## src/rtl/pll_ctrl_pkg.sv

```systemverilog
// Shared types for the PLL power-up/recovery sequencer.
package pll_ctrl_pkg;

  localparam int STATE_W = 3;

  typedef enum logic [STATE_W-1:0] {
    IDLE       = 3'd0,
    RESET_HOLD = 3'd1,
    WAIT_LOCK  = 3'd2,
    STABLE     = 3'd3,
    RUN        = 3'd4,
    FAIL       = 3'd5,
    FAULT      = 3'd6
  } state_t;

endpackage

```

## src/rtl/pll_ctrl_sync2.sv

```systemverilog
// Two-flop synchronizer for a single asynchronous level.
module sync2 (
  input  logic clk,
  input  logic reset,
  input  logic d,
  output logic q
);

  logic meta;

  always_ff @(posedge clk) begin
    if (reset) begin
      meta <= 1'b0;
      q    <= 1'b0;
    end else begin
      meta <= d;
      q    <= meta;
    end
  end

endmodule

```

## src/rtl/pll_ctrl.sv

```systemverilog
// Power-up and recovery sequencer for one PLL: reset hold, lock wait with
// timeout, lock qualification, bounded retry, and gated output enables.
//
// state      | meaning
// -----------+---------------------------------------------------------
// IDLE       | PLL disabled and in reset, retry count cleared
// RESET_HOLD | PLL enabled, resetn held low for RESET_CYCLES
// WAIT_LOCK  | resetn released, waiting for lock up to LOCK_TIMEOUT
// STABLE     | lock seen, requiring STABLE_CYCLES consecutive lock cycles
// RUN        | locked; requested (masked) outputs enabled
// FAIL       | one-cycle retry decision, PLL held in reset
// FAULT      | retries exhausted; PLL off until enable drops
module pll_ctrl
  import pll_ctrl_pkg::*;
#(
  parameter int         RESET_CYCLES  = 16,
  parameter int         LOCK_TIMEOUT  = 4096,
  parameter int         STABLE_CYCLES = 256,
  parameter int         MAX_RETRIES   = 3,
  parameter logic [3:0] CLKOUT_MASK   = 4'b0011,
  parameter int         CNT_W         = 16
) (
  input  logic               clkin,
  input  logic               reset,
  input  logic               enable,
  input  logic [3:0]         clkout_req,
  input  logic               pll_lock,
  output logic               pll_pllen,
  output logic               pll_resetn,
  output logic [3:0]         pll_clkouten,
  output logic               ready,
  output logic               fault,
  output logic               lock_lost,
  output logic [3:0]         retry_cnt,
  output logic [STATE_W-1:0] state_o
);

  localparam logic [CNT_W-1:0] RESET_LAST   = CNT_W'(RESET_CYCLES - 1);
  localparam logic [CNT_W-1:0] TIMEOUT_LAST = CNT_W'(LOCK_TIMEOUT - 1);
  localparam logic [CNT_W-1:0] STABLE_LAST  = CNT_W'(STABLE_CYCLES - 1);
  localparam logic [3:0]       RETRY_MAX    = 4'(MAX_RETRIES);

  state_t           state, state_nxt;
  logic [CNT_W-1:0] cnt, cnt_nxt;
  logic [3:0]       retry_nxt;
  logic             lock_s;
  logic             lost_nxt;
  logic             pllen_nxt, resetn_nxt, ready_nxt, fault_nxt;
  logic [3:0]       clkouten_nxt;

  sync2 u_lock_sync (
    .clk   (clkin),
    .reset (reset),
    .d     (pll_lock),
    .q     (lock_s)
  );

  always_comb begin
    state_nxt = state;
    cnt_nxt   = cnt;
    retry_nxt = retry_cnt;
    lost_nxt  = 1'b0;
    case (state)
      IDLE: begin
        retry_nxt = '0;
        if (enable) begin
          state_nxt = RESET_HOLD;
          cnt_nxt   = '0;
        end
      end
      RESET_HOLD: begin
        if (cnt == RESET_LAST) begin
          state_nxt = WAIT_LOCK;
          cnt_nxt   = '0;
        end else begin
          cnt_nxt = cnt + CNT_W'(1);
        end
      end
      WAIT_LOCK: begin
        if (lock_s) begin
          state_nxt = STABLE;
          cnt_nxt   = '0;
        end else if (cnt == TIMEOUT_LAST) begin
          state_nxt = FAIL;
          cnt_nxt   = '0;
        end else begin
          cnt_nxt = cnt + CNT_W'(1);
        end
      end
      STABLE: begin
        // any lock dropout restarts both the timeout and qualification
        if (!lock_s) begin
          state_nxt = WAIT_LOCK;
          cnt_nxt   = '0;
        end else if (cnt == STABLE_LAST) begin
          state_nxt = RUN;
          cnt_nxt   = '0;
        end else begin
          cnt_nxt = cnt + CNT_W'(1);
        end
      end
      RUN: begin
        if (!lock_s) begin
          state_nxt = FAIL;
          lost_nxt  = 1'b1;
        end
      end
      FAIL: begin
        cnt_nxt = '0;
        if (retry_cnt >= RETRY_MAX) begin
          state_nxt = FAULT;
        end else begin
          state_nxt = RESET_HOLD;
          retry_nxt = retry_cnt + 4'd1;
        end
      end
      FAULT: begin
        state_nxt = FAULT;
      end
      default: begin
        state_nxt = IDLE;
        cnt_nxt   = '0;
      end
    endcase

    if (!enable) begin
      state_nxt = IDLE;
      cnt_nxt   = '0;
      retry_nxt = '0;
      lost_nxt  = 1'b0;
    end
  end

  // Outputs are decoded from the next state so they change on the same edge
  // as the state register.
  always_comb begin
    pllen_nxt    = 1'b0;
    resetn_nxt   = 1'b0;
    ready_nxt    = 1'b0;
    fault_nxt    = 1'b0;
    clkouten_nxt = 4'b0000;
    case (state_nxt)
      RESET_HOLD, FAIL: pllen_nxt = 1'b1;
      WAIT_LOCK, STABLE: begin
        pllen_nxt  = 1'b1;
        resetn_nxt = 1'b1;
      end
      RUN: begin
        pllen_nxt    = 1'b1;
        resetn_nxt   = 1'b1;
        ready_nxt    = 1'b1;
        clkouten_nxt = clkout_req & CLKOUT_MASK;
      end
      FAULT: fault_nxt = 1'b1;
      default: ;
    endcase
  end

  always_ff @(posedge clkin) begin
    if (reset) begin
      state        <= IDLE;
      cnt          <= '0;
      retry_cnt    <= '0;
      pll_pllen    <= 1'b0;
      pll_resetn   <= 1'b0;
      pll_clkouten <= 4'b0000;
      ready        <= 1'b0;
      fault        <= 1'b0;
      lock_lost    <= 1'b0;
    end else begin
      state        <= state_nxt;
      cnt          <= cnt_nxt;
      retry_cnt    <= retry_nxt;
      pll_pllen    <= pllen_nxt;
      pll_resetn   <= resetn_nxt;
      pll_clkouten <= clkouten_nxt;
      ready        <= ready_nxt;
      fault        <= fault_nxt;
      lock_lost    <= lost_nxt;
    end
  end

  assign state_o = state;

endmodule

```

## config.mk

```make
export PLATFORM = asap7
export DESIGN_NAME = pll_ctrl
export DESIGN_NICKNAME = d
export VERILOG_FILES = /design/src/rtl/pll_ctrl_pkg.sv /design/src/rtl/pll_ctrl_sync2.sv /design/src/rtl/pll_ctrl.sv
export SDC_FILE = /design/constraint.sdc
export NUM_CORES = 1
export LEC_CHECK = 0
export ABC_AREA = 1
export BUFFER_PORTS_ARGS = -buffer_cell BUFx2_ASAP7_75t_R
export CAP_MARGIN = 20
export CORE_MARGIN = 0.75
export CORE_UTILIZATION = 53
export CORNER = TC
export DETAILED_ROUTE_END_ITERATION = 10
export GPL_TIMING_DRIVEN = 0
export HOLD_SLACK_MARGIN = 12.0
export PLACE_DENSITY = 0.83
export SETUP_SLACK_MARGIN = 50.0
export SLEW_MARGIN = 20
export SYNTH_ARGS = -nofsm -noshare
export SYNTH_HDL_FRONTEND = slang
export SYNTH_SLANG_ARGS = --single-unit
export TNS_END_PERCENT = 30
```

## constraint.sdc

```tcl
# times in ps, capacitances in fF
create_clock -name clkin -period 260 [get_ports clkin]
set_input_delay 26 -clock clkin [delete_from_list [all_inputs] [get_ports clkin]]
set_output_delay 26 -clock clkin [all_outputs]
set_load 2 [all_outputs]
```

== Word-level counts from Yosys, hierarchy flattened ==
Cells that the tools add are included.

* Bitwise gates (word level): 3
* Order comparisons: 1
* Add/sub/neg operators: 2
* Reduce and logical (&&, ||, !) cells: 9
* Equality and inequality tests: 16
* Muxes and demuxes: 22

{| class="wikitable"
|+ Operators by type and width
! kind !! number
|-
| two-way mux 16 bit || 5
|-
| one-hot mux 16 bit (4 select lines) || 1
|-
| two-way mux 3 bit || 8
|-
| one-hot mux 3 bit (7 select lines) || 1
|-
| equality test 3 bit (second input constant) || 6
|-
| adder 16 x 1 -> 16 bit (second input constant) || 1
|-
| equality test 16 x 12 -> 1 bit (second input constant) || 1
|-
| equality test 16 x 4 -> 1 bit (second input constant) || 1
|-
| equality test 16 x 8 -> 1 bit (second input constant) || 1
|-
| equality test 3 x 2 -> 1 bit (second input constant) || 4
|-
| one-hot mux 4 bit (2 select lines) || 1
|-
| equality test 3 x 1 -> 1 bit (second input constant) || 2
|-
| OR reduction 2 bit || 3
|-
| OR reduction 3 bit || 2
|-
| two-way mux 1 bit || 5
|-
| OR reduction 5 bit || 1
|-
| adder 4 x 1 -> 4 bit (second input constant) || 1
|-
| >= comparator 4 x 2 -> 1 bit (second input constant) || 1
|-
| two-way mux 4 bit || 1
|-
| logical NOT 3 bit || 1
|-
| inverter 1 bit || 3
|-
| != test 2 bit (second input constant) || 1
|-
| AND reduction 2 bit || 1
|-
| nonzero test 2 bit || 1
|}

* Bits of input ports: 8
* Logic and storage cells: 65
* Bits in registers: 34

== Longest topological paths before layout ==
Gate-level depths: netlist of run 1.

* Depth after elaboration: 8
* Mapped depth: 11
* Depth with buffers taken out: 11

== By module ==
A second synthesis of run 1 with hierarchy kept.

* Cells, all modules: 230
* Area total of the unflattened synthesis: 29.145 µm²

{| class="wikitable"
|+ Modules (own cells, without submodules)
! module !! times used !! area an instance (µm²) !! cells each
|-
| pll_ctrl || 1 || 28.169 || 224
|-
| sync2 || 1 || 0.977 || 6
|}

== Worst setup path before layout of run 1 ==
No wires, ideal clock.

* Path type: reg-to-reg
* Start point: reg cnt[4]
* End point: reg cnt[10]
* Library setup time: 20.1 ps
* Period minus slack after synthesis: 288.0 ps
* Arrival: 267.8 ps
* Slack: -28.0 ps
* Path buffers: 2
* Data required time: 239.9 ps
* Cell stages (with the launch flop): 11
* Cells stage by stage: DFFHQNx1 > NOR2x2 > NAND2x2 > NOR2x2 > NAND3x2 > AND2x4 > NOR2x2 > AO21x1 > BUFx6f > BUFx12f > NOR2x2

* Word-level cells in the longest chain between the ends: 4

{| class="wikitable"
|+ Ends and longest elaborated chain
! item !! RTL line !! RTL
|-
| start: declaration || pll_ctrl.sv:44 || <nowiki>logic [CNT_W-1:0] cnt, cnt_nxt;</nowiki>
|-
| start signal: assignment || pll_ctrl.sv:172 || <nowiki>cnt <= cnt_nxt;</nowiki>
|-
| adder 16 x 1 -> 16 bit (tied with other cells) || pll_ctrl.sv:76, pll_ctrl.sv:87, pll_ctrl.sv:99 ||
|-
| two-way mux 16 bit (on tied branches) || pll_ctrl.sv:83, pll_ctrl.sv:95 ||
|-
| two-way mux 16 bit (on tied branches) || pll_ctrl.sv:80, pll_ctrl.sv:92 ||
|-
| one-hot mux 16 bit (4 select lines) (*) || pll_ctrl.sv:63 || <nowiki>case (state)</nowiki>
|}

Every way passes the cells marked *; elsewhere a longest branch is shown, timed or not.
A chain may end at the register's enable or synchronous reset.

== Worst setup path in the final report of run 1 ==
* Start point: reg cnt[7]
* End point: reg cnt[12]

The elaborated chain is that of the path after synthesis.

==> metrics.csv, run 1 <==
metric,value,unit
Slew @ Worst Pin,71.40,ps
Die ar.,75.43,um2
vias in the first global route,1832,
WL M4,24,um
internal power,0.1908,mW
Max H-tree Level,2,
Max Clock Skew,3.922,ps
Synth warnings,1,
fraction of layout cells with a size suffix above 1,44.96,%
post-synthesis simple-gate area fraction,40.33,%
Power Density,7206,nW/um2
Clock Sinks,32,
number of port buffers,19,
number of synthesized register bits,32,
adder-cell area share of the yosys netlist,0,%
main combinational cell family by area after synthesis,simple AND/OR/NAND/NOR gates,
wire length on M2,158,um
Final ANT Viol Nets,0,
"area leader, netlist",DFFHQNx1,
post-layout total power,0.2507,mW
DRC,0,
Synth cell types,32,
CTS Buf Count,5,
Final Util,69.52,%
Avg Inst Size Synth,0.1255,um2
xor and xnor area share after synthesis,4.102,%
crit path buf inv count,2,
status,"complete, but fails checks",
cells after synthesis,218,
"most common cell after layout, fill and taps aside",INVx1,
Die H,8.685,um
register share of total power,58.5,%
combinational share of power,9.5,%
DR WL M3,208,um
Initial Util,54.69,%
crit path kind,flip-flop to flip-flop,
Post-Syn Area,27.37,um2
most frequent cells in the layout,"INVx1, BUFx2, DFFHQNx1",
Worst Hold Class,input port to flip-flop,
Longest Clk Path Bufs,2,
Crit-path slowest cell,DFFHQNx1,
crit share post-route,109.9,%
Worst Setup End Kind,flip-flop,
Net Sw Frac,23.89,%
"Critical Path, Cell by Cell",NOR2x2 -> NAND2x2 -> NOR2x2 -> NAND3x2 -> AND2x4 -> NOR2x2 -> AO21x1 -> BUFx6f -> BUFx12f -> NOR2x2,
Non-Filler Instances,330,
"Slew Viols, Final",0,
all-layer global routing usage,7.367,%
pin count of the biggest net entering global routing,10,
crit-path most repeated cell,NOR2x2,
Total Wirelength,404,um
sequential share of the synthesized area,34.10,%
DRT iter0 DRCs,17,
WL/cell,1.224,um
Worst EP arrival,324,ps
hpwl dp,291.9,um
failing checks,setup timing,
Yosys top cell area share,34.10,%
Overflow after GRT,0,
Via Count,1819,
Slew HR,77.69,%
Max Cap Violations,0,
Fin. Hold Viols,0,
NumNets Final,286,
CTS tree,built,
Antenna Cells,0,
crit-path leading delay family,simple AND/OR/NAND/NOR gates,
die width,8.685,um
Via density,5.512,
setup ws final,-25.77,ps
Max IR drop VDD,0.002025,V
Layout area overhead,27.12,%
CTS clock-pin slew for the worst setup and hold paths,29,ps
Pleak,35.05,nW
"Req. time, crit path",298,ps
gpl congestion,0.5149,
placed insts,290,
min cycle time layout,285.8,ps
max frequency,3.499,GHz
Setup crit start kind,flip-flop,
Top Layer Used,M5,
num ports,24,
insertion delay to the later sink of the worst-skew pair,50,ps
# setup viols final,20,
DRT Pass-1 Iters,2,
"top cells by area, synth","DFFHQNx1, NOR2x2, NOR2x1",
Clock power frac,32.0,%
complex-gate fraction of the synthesized area,12.20,%
Net Switching,0.05989,mW
Site Rows,26,
Root Buffer,BUFx2,
global-route wire length before repair,734,um
"slowest stage delay, CP",74,ps
Layout fillers,256,
core area,50.04,um2
RSZ-0062 raised after global routing,yes,
CP max FO,5,
Fin Hold WS,13.78,ps
path summary, 6_finish.rpt:
kind | from | cells past startpoint | slack [ps] | end
max | cnt[7] | 10 | -26 | cnt[12]
min reg2reg | u_lock_sync.meta | 1 | 49 | u_lock_sync.q
min | clkout_req[1] | 4 | 14 | pll_clkouten[1]
max reg2reg | cnt[7] | 10 | -26 | cnt[12]
worst min-delay path, delay by kind of cell:
family | cells | cell delay (ps)
simple gates | 1 | 12
buf+inv | 3 | 41
power groups by stage:
stage | logic (mW) | clock network [mW] | registers, mW
after global routing | 0.0249 | 0.0862 | 0.147
after detailed placement | 0.0148 | 0 | 0.153
final | 0.0237 | 0.0803 | 0.147
after floorplan | 0.0117 | 0 | 0.153
after CTS | 0.0217 | 0.0816 | 0.147
after global placement | 0.0147 | 0 | 0.153
state kept, by name, summed over array words and instances, names as in the netlist:
name,count
u_lock_sync.meta,1
pll_clkouten,2
lock_lost,1
pll_resetn,1
fault,1
state_o,3
cnt,16
pll_pllen,1
retry_cnt,4
u_lock_sync.q,1
ready,1
layout make-up:
class / instances / area (um2) / share of cell area (%)
tap: 52 / 1.516 / 4.359
buffer: 4 / 0.5540 / 1.593
clock buffer: 7 / 0.5978 / 1.718
sequential: 32 / 9.390 / 26.99
timing repair buffer: 52 / 4.564 / 13.12
inverter: 42 / 1.968 / 5.658
tie: 2 / 0.08748 / 0.2515
multi-input combinational: 139 / 16.11 / 46.31
layer usage:
metal | up-vias | GRT usage (%)
M3 | 61 | 14.81
M5 | 0 | 2.500
M2 | 959 | 15.84
M6 | 0 | 0
M7 | - | 0
M4 | 23 | 2.650
M1 | 776 | -
cells in the mapped netlist:
cell type and number:
AND2x2 6, AND2x4 2, AND3x1 8, AND3x2 1, AND4x1 1, AO21x1 10, AO32x1 1, AOI211x1 2
AOI21x1 6, AOI22x1 1, BUFx12f 1, BUFx2 2, BUFx6f 1, DFFHQNx1 32, INVx1 38, INVx2 2
INVx3 1, INVx4 1, NAND2x1 23, NAND2x2 9, NAND3x1 1, NAND3x2 1, NOR2x1 28, NOR2x2 17
NOR3x1 2, OA21x2 1, OAI21x1 9, OR3x1 1, OR4x1 2, TIELOx1 1, XNOR2x2 2, XOR2x2 5
per-stage QoR:
step | area [um2] | setup TNS (ps) | setup slack [ps]
after floorplan | 27.41 | -342.3 | -26.18
after global placement | 30.31 | -649.1 | -43.02
after detailed placement | 30.31 | -669.8 | -43.86
after CTS | 34.18 | -342.3 | -23.50
after global routing | 34.79 | -680.1 | -38.97
final | 34.79 | -400.5 | -25.77
repair_timing:
item | 4_1_cts | 5_1_grt
setup buffers | 22 | 2
hold buffers | 7 | 1
resized for setup | 15 | 5
hold endpoints to repair | 5 | 1
cloned | 1 | 0
setup endpoints to repair | 30 | 31
pin swaps | 14 | 2
logic make-up after synthesis:
logic type      count (synthesis)
xor+xnor                        7
other cells                     1
flops                          32
compound gates                 30
buf+inv                        46
simple gates                  102
Note: power is estimated with default switching activity, not from simulation.
==> inputs of run 2 (changes only) <==
==> constraint.sdc (replaced) <==
# times in ps, capacitances in fF
create_clock -name clkin -period 260 [get_ports clkin]
set_input_delay 52 -clock clkin [delete_from_list [all_inputs] [get_ports clkin]]
set_output_delay 52 -clock clkin [all_outputs]
set_load 2 [all_outputs]
==> metrics.csv, run 2 (same netlist as run 1, synthesis figures left out) <==
metric,value,unit,change
status,"complete, but fails checks",,
failing checks,setup timing,,
core area,50.04,um2,unchanged
Slew HR,77.70,%,about the same
Initial Util,54.69,%,unchanged
WL M4,24,um,unchanged
die width,8.685,um,unchanged
DRC,0,,unchanged
Worst Setup End Kind,flip-flop,,
Via Count,1779,,-2.2%
Via density,5.508,,about the same
Pleak,35.21,nW,+0.48%
max frequency,3.504,GHz,+0.13%
number of port buffers,19,,unchanged
placed insts,290,,unchanged
Largest Register,cnt,,
crit path kind,flip-flop to flip-flop,,
Layout fillers,255,,-0.39%
WL/cell,1.251,um,+2.2%
Non-Filler Instances,323,,-2.1%
CP max FO,5,,unchanged
gpl congestion,0.5149,,unchanged
global-route wire length before repair,726,um,-1.1%
post-layout total power,0.2494,mW,-0.52%
min cycle time layout,285.4,ps,-0.3587 ps
Max Cap Violations,0,,unchanged
setup ws final,-25.41,ps,+0.3587 ps
DRT Pass-1 Iters,2,,unchanged
Die ar.,75.43,um2,unchanged
Clock Sinks,32,,unchanged
all-layer global routing usage,7.290,%,-0.078 points
vias in the first global route,1797,,-1.9%
hpwl dp,291.9,um,unchanged
CTS tree,built,,
Total Wirelength,404,um,unchanged
Max Clock Skew,4.044,ps,+0.1214 ps
DRT iter0 DRCs,26,,+9
Longest Clk Path Bufs,2,,unchanged
NumNets Final,279,,-2.4%
Fin. Hold Viols,0,,unchanged
fraction of layout cells with a size suffix above 1,43.54,%,-1.4 points
Final ANT Viol Nets,0,,unchanged
Max H-tree Level,2,,unchanged
max reg flops,16,,unchanged
Site Rows,26,,unchanged
Max IR drop VDD,0.002023,V,-0.10%
Overflow after GRT,0,,unchanged
Antenna Cells,0,,unchanged
CTS clock-pin slew for the worst setup and hold paths,29,ps,about the same
Setup crit start kind,flip-flop,,
num ports,24,,unchanged
DR WL M3,208,um,unchanged
Layout area overhead,26.00,%,
# setup viols final,19,,-5.0%
Die H,8.685,um,unchanged
insertion delay to the later sink of the worst-skew pair,50,ps,about the same
most frequent cells in the layout,"INVx1, DFFHQNx1, NOR2x1",,
pin count of the biggest net entering global routing,10,,unchanged
CTS Buf Count,5,,unchanged
Slew @ Worst Pin,71.35,ps,-0.04663 ps
Power Density,7233,nW/um2,+0.36%
Worst EP arrival,324,ps,about the same
"Slew Viols, Final",0,,unchanged
Root Buffer,BUFx2,,
Worst Hold Class,input port to flip-flop,,
crit share post-route,109.8,%,-0.14 points
"most common cell after layout, fill and taps aside",INVx1,,
wire length on M2,158,um,unchanged
"Req. time, crit path",298,ps,about the same
RSZ-0062 raised after global routing,yes,,
TNS Setup,-398.8,ps,+1.785 ps
## run 2: final timing paths
kind	start	to	slack (ps)	cells past startpoint
worst max-delay path	cnt[4]	cnt[12]	-25	11
worst min-delay path	reset	u_lock_sync.meta	15	2
worst max register to register	cnt[4]	cnt[12]	-25	11
worst min register to register	u_lock_sync.meta	u_lock_sync.q	48	1
## run 2: timing repair
action                     in CTS  in global routing
setup endpoints to repair      33                 34
setup buffers                  22                  2
pin swaps                      14                  3
hold endpoints to repair        0                  1
resized for setup              20                  9
cloned                          1                  0
hold buffers                    0                  1
## run 2: where the power goes
| group | internal (mW) | leakage [nW] | switching (mW) | total, mW |
|---|---|---|---|---|
| Sequential | 0.146 | 7.24 | 0.00110 | 0.147 |
| Clock | 0.0336 | 0.614 | 0.0466 | 0.0802 |
| Combinational | 0.0107 | 27.4 | 0.0118 | 0.0226 |
## run 2: per-stage QoR
stage | setup WS, ps | hold slack, ps | util (%) | instance area (um2)
2_1_floorplan | -26.18 | 47.50 | - | 27.41
3_3_place_gp | -43.02 | 48.64 | 60.58 | 30.31
3_5_place_dp | -43.86 | 49.57 | 60.58 | 30.31
4_1_cts | -23.50 | 13.20 | 67.51 | 33.78
5_1_grt | -38.98 | 13.19 | 68.91 | 34.48
6_report | -25.41 | 14.88 | 68.91 | 34.48
## run 2: layout make-up
| cell class | instances | area, um2 | share of cell area, % |
|---|---|---|---|
| tap | 52 | 1.516 | 4.397 |
| sequential | 32 | 9.390 | 27.23 |
| clock buffer | 7 | 0.5978 | 1.734 |
| inverter | 42 | 1.997 | 5.793 |
| timing repair buffer | 45 | 4.228 | 12.26 |
| buffer | 4 | 0.5540 | 1.607 |
| tie | 2 | 0.08748 | 0.2537 |
| multi-input combinational | 139 | 16.11 | 46.72 |
## run 2: layer usage
layer | global-route usage (%) | share of wire (%) | vias up
M1 | - | - | 762
M2 | 15.87 | 39 | 925
M3 | 14.48 | 51 | 69
M4 | 2.596 | 5.9 | 23
M5 | 2.500 | 2.7 | 0
M6 | 0 | 0 | 0
M7 | 0 | 0 | -
## run 2: critical path, stage by stage (launching register included)
cell	delay (ps)
DFFHQNx1	69
BUFx3	28
NAND2x1	13
NOR2x1	14
NAND2x1	17
OAI21x1	19
NAND2x2	19
NOR2x2	12
AO21x1	24
BUFx6f	23
BUFx12f	21
NOR2x2	10
==> inputs of run 3 (changes only) <==
- ABC_AREA: 1 -> unset
- CORE_UTILIZATION: 53 -> 51
- PLACE_DENSITY: 0.83 -> 0.81
==> metrics.csv, run 3 <==
metric,value,unit,change
hpwl dp,271,um,-7.2%
Final ANT Viol Nets,0,,unchanged
DR WL M3,232,um,+12%
wire length on M2,137,um,-13%
Initial Util,53.22,%,-1.5 points
"slowest stage delay, CP",67,ps,about the same
CP max FO,4,,-1
most frequent cells after synthesis,"DFFHQNx1, AND3x1, INVx1, AND2x2, NAND2x1",,
"Critical Path, Cell by Cell",OR4x1 -> OR3x1 -> OR5x1 -> OR3x1 -> XOR2x2 -> AND2x4,,
DRT Pass-1 Iters,2,,unchanged
pin count of the biggest net entering global routing,11,,+1
Net Switching,0.05836,mW,-1.9%
max reg flops,16,,unchanged
fraction of layout cells with a size suffix above 1,48.10,%,+4.6 points
Avg Inst Size Synth,0.1324,um2,+5.5%
Longest Clk Path Bufs,2,,unchanged
crit-path most repeated cell,OR3x1,,
CTS clock-pin slew for the worst setup and hold paths,32,ps,+2 ps
Max Cap Violations,0,,unchanged
CTS Buf Count,5,,unchanged
Root Buffer,BUFx2,,
internal power,0.2129,mW,+12%
WL M4,30,um,+25%
Largest Register,cnt,,
Antenna Cells,0,,unchanged
combinational share of power,6.5,%,-2.5 points
"most common cell after layout, fill and taps aside",BUFx3,,
Layout fillers,211,,-17%
setup ws final,-39.37,ps,-13.95 ps
crit-path leading delay family,simple AND/OR/NAND/NOR gates,,
cells after synthesis,173,,-21%
die width,8.201,um,-5.6%
Die ar.,67.26,um2,-11%
insertion delay to the later sink of the worst-skew pair,51,ps,about the same
Worst Setup End Kind,flip-flop,,
"area leader, netlist",DFFHQNx1,,
Post-Syn Area,22.91,um2,-16%
Synth cell types,31,,-3.1%
number of port buffers,19,,unchanged
Main synth FF type,DFFHQNx1,,
TNS Setup,-446.8,ps,-48.01 ps
Slew @ Worst Pin,52.73,ps,-18.62 ps
core area,43.04,um2,-14%
Setup crit start kind,flip-flop,,
Max H-tree Level,2,,unchanged
Overflow after GRT,0,,unchanged
Non-Filler Instances,285,,-12%
sequential share of the synthesized area,40.74,%,+6.6 points
DRC,0,,unchanged
Total Wirelength,413,um,+2.2%
vias in the first global route,1663,,-7.5%
"Req. time, crit path",299,ps,about the same
crit path kind,flip-flop to flip-flop,,
Via Count,1682,,-5.5%
number of synthesized register bits,32,,unchanged
all-layer global routing usage,8.042,%,+0.75 points
"Slew Viols, Final",0,,unchanged
post-layout total power,0.2713,mW,+8.8%
failing checks,setup timing,,
Die H,8.201,um,-5.6%
WL/cell,1.449,um,+16%
Fin. Hold Viols,0,,unchanged
Yosys top cell area share,40.74,%,+6.6 points
Max IR drop VDD,0.002153,V,+6.4%
Worst Hold Class,input port to flip-flop,,
global-route wire length before repair,697,um,-4.0%
placed insts,241,,-17%
Clock power frac,39.6,%,+7.4 points
NumNets Final,244,,-13%
# setup viols final,22,,+3
"top cells by area, synth","DFFHQNx1, AND3x1, XOR2x2",,
DRT iter0 DRCs,21,,-19%
Pleak,35.34,nW,+0.35%
Power Density,8815,nW/um2,+22%
Clock Sinks,32,,unchanged
gpl congestion,0.5339,,+3.7%
Worst EP arrival,339,ps,+15 ps
most frequent cells in the layout,"BUFx3, DFFHQNx1, BUFx2",,
Layout area overhead,34.37,%,
post-route cell area,30.78,um2,-11%
Synth warnings,1,,unchanged
Crit-path slowest cell,DFFHQNx1,,
Max Clock Skew,4.661,ps,+0.6179 ps
RSZ-0062 raised after global routing,yes,,
Site Rows,24,,-7.7%
ys async rst share,0,%,unchanged
Slew HR,83.52,%,+5.8 points
min cycle time layout,299.4,ps,+13.95 ps
status,"complete, but fails checks",,
most frequent cell after synthesis,DFFHQNx1,,
Via density,5.902,,+7.2%
max frequency,3.340,GHz,-4.7%
Placed Area,25.75,um2,-15%
Top Layer Used,M5,,
register share of total power,53.9,%,-4.9 points
crit path buf inv count,0,,-3
num ports,24,,unchanged
crit share post-route,115.1,%,+5.4 points
CTS tree,built,,
Net Sw Frac,21.51,%,-2.3 points
[run 3: cell types whose count changed in the layout (fill, tap and decap cells not counted), sizes merged, moves of 5 or more]
cell,previous run,this run
OR3,1,9
AND2,8,15
OR2,0,5
BUF,56,70
AND4,1,7
NOR2,45,8
NAND2,32,10
AND3,9,15
INV,42,18
[run 3: stage by stage]
| stage | hold slack, ps | util (%) | worst slack [ps] |
|---|---|---|---|
| finish | 22.85 | 71.51 | -39.37 |
| global route | 19.79 | 71.51 | -46.72 |
| CTS | 14.01 | 68.67 | -41.70 |
| detailed placement | 49.90 | 59.82 | -70.02 |
| global placement | 48.84 | 59.82 | -67.38 |
| floorplan | 47.50 | - | -55.44 |
[run 3: repair_timing]
item,CTS,global route
gates resized for setup,16,16
pin swaps,20,13
hold buffers,1,3
setup buffers,24,7
hold endpoints to repair,1,3
cloned,1,0
endpoints found under the setup margin,31,35
[run 3: cell families after synthesis]
logic type | Yosys count | share of synthesized area, %
and+or+nand+nor | 76 | 31.51
DFF | 32 | 40.74
buffers and inverters | 25 | 6.365
AOI/OAI and AO/OA | 32 | 16.30
xor gates and xnor gates | 7 | 4.901
other | 1 | 0.1910
[run 3: cell type report]
type | instances | area, um2 | share of cell area (%)
Tie cell | 2 | 0.08748 | 0.2842
Clock buffer | 8 | 0.8894 | 2.890
Sequential cell | 32 | 9.346 | 30.36
Multi-Input combinational cell | 115 | 12.42 | 40.36
Tap cell | 48 | 1.400 | 4.548
Inverter | 18 | 0.9623 | 3.126
Timing Repair Buffer | 55 | 4.855 | 15.77
Buffer | 7 | 0.8165 | 2.653
[run 3: power groups by stage]
stage	Sequential (mW)	Combinational (mW)	Clock (mW)
5_1_grt	0.146	0.0184	0.113
4_1_cts	0.146	0.0146	0.108
3_5_place_dp	0.153	0.0131	0
3_3_place_gp	0.153	0.0129	0
2_1_floorplan	0.153	0.0100	0
6_report	0.146	0.0177	0.107
[run 3: path summary, 6_finish.rpt]
path | from | endpoint | slack, ps | depth (start not counted)
worst max-delay path | cnt[5] | cnt[15] | -39 | 6
worst min-delay path | reset | u_lock_sync.q | 23 | 3
worst max register to register | cnt[5] | cnt[15] | -39 | 6
worst min register to register | u_lock_sync.meta | u_lock_sync.q | 49 | 1
[run 3: metal layers]
layer / up-vias / global-route usage, %
M7: - / 0
M6: 0 / 0
M5: 0 / 2.850
M4: 15 / 3.506
M3: 74 / 17.75
M2: 885 / 14.79
M1: 708 / -
[run 3: worst min-delay path: stages]
cell and delay (ps):
BUFx2 14, BUFx2 17, NOR2x1 8
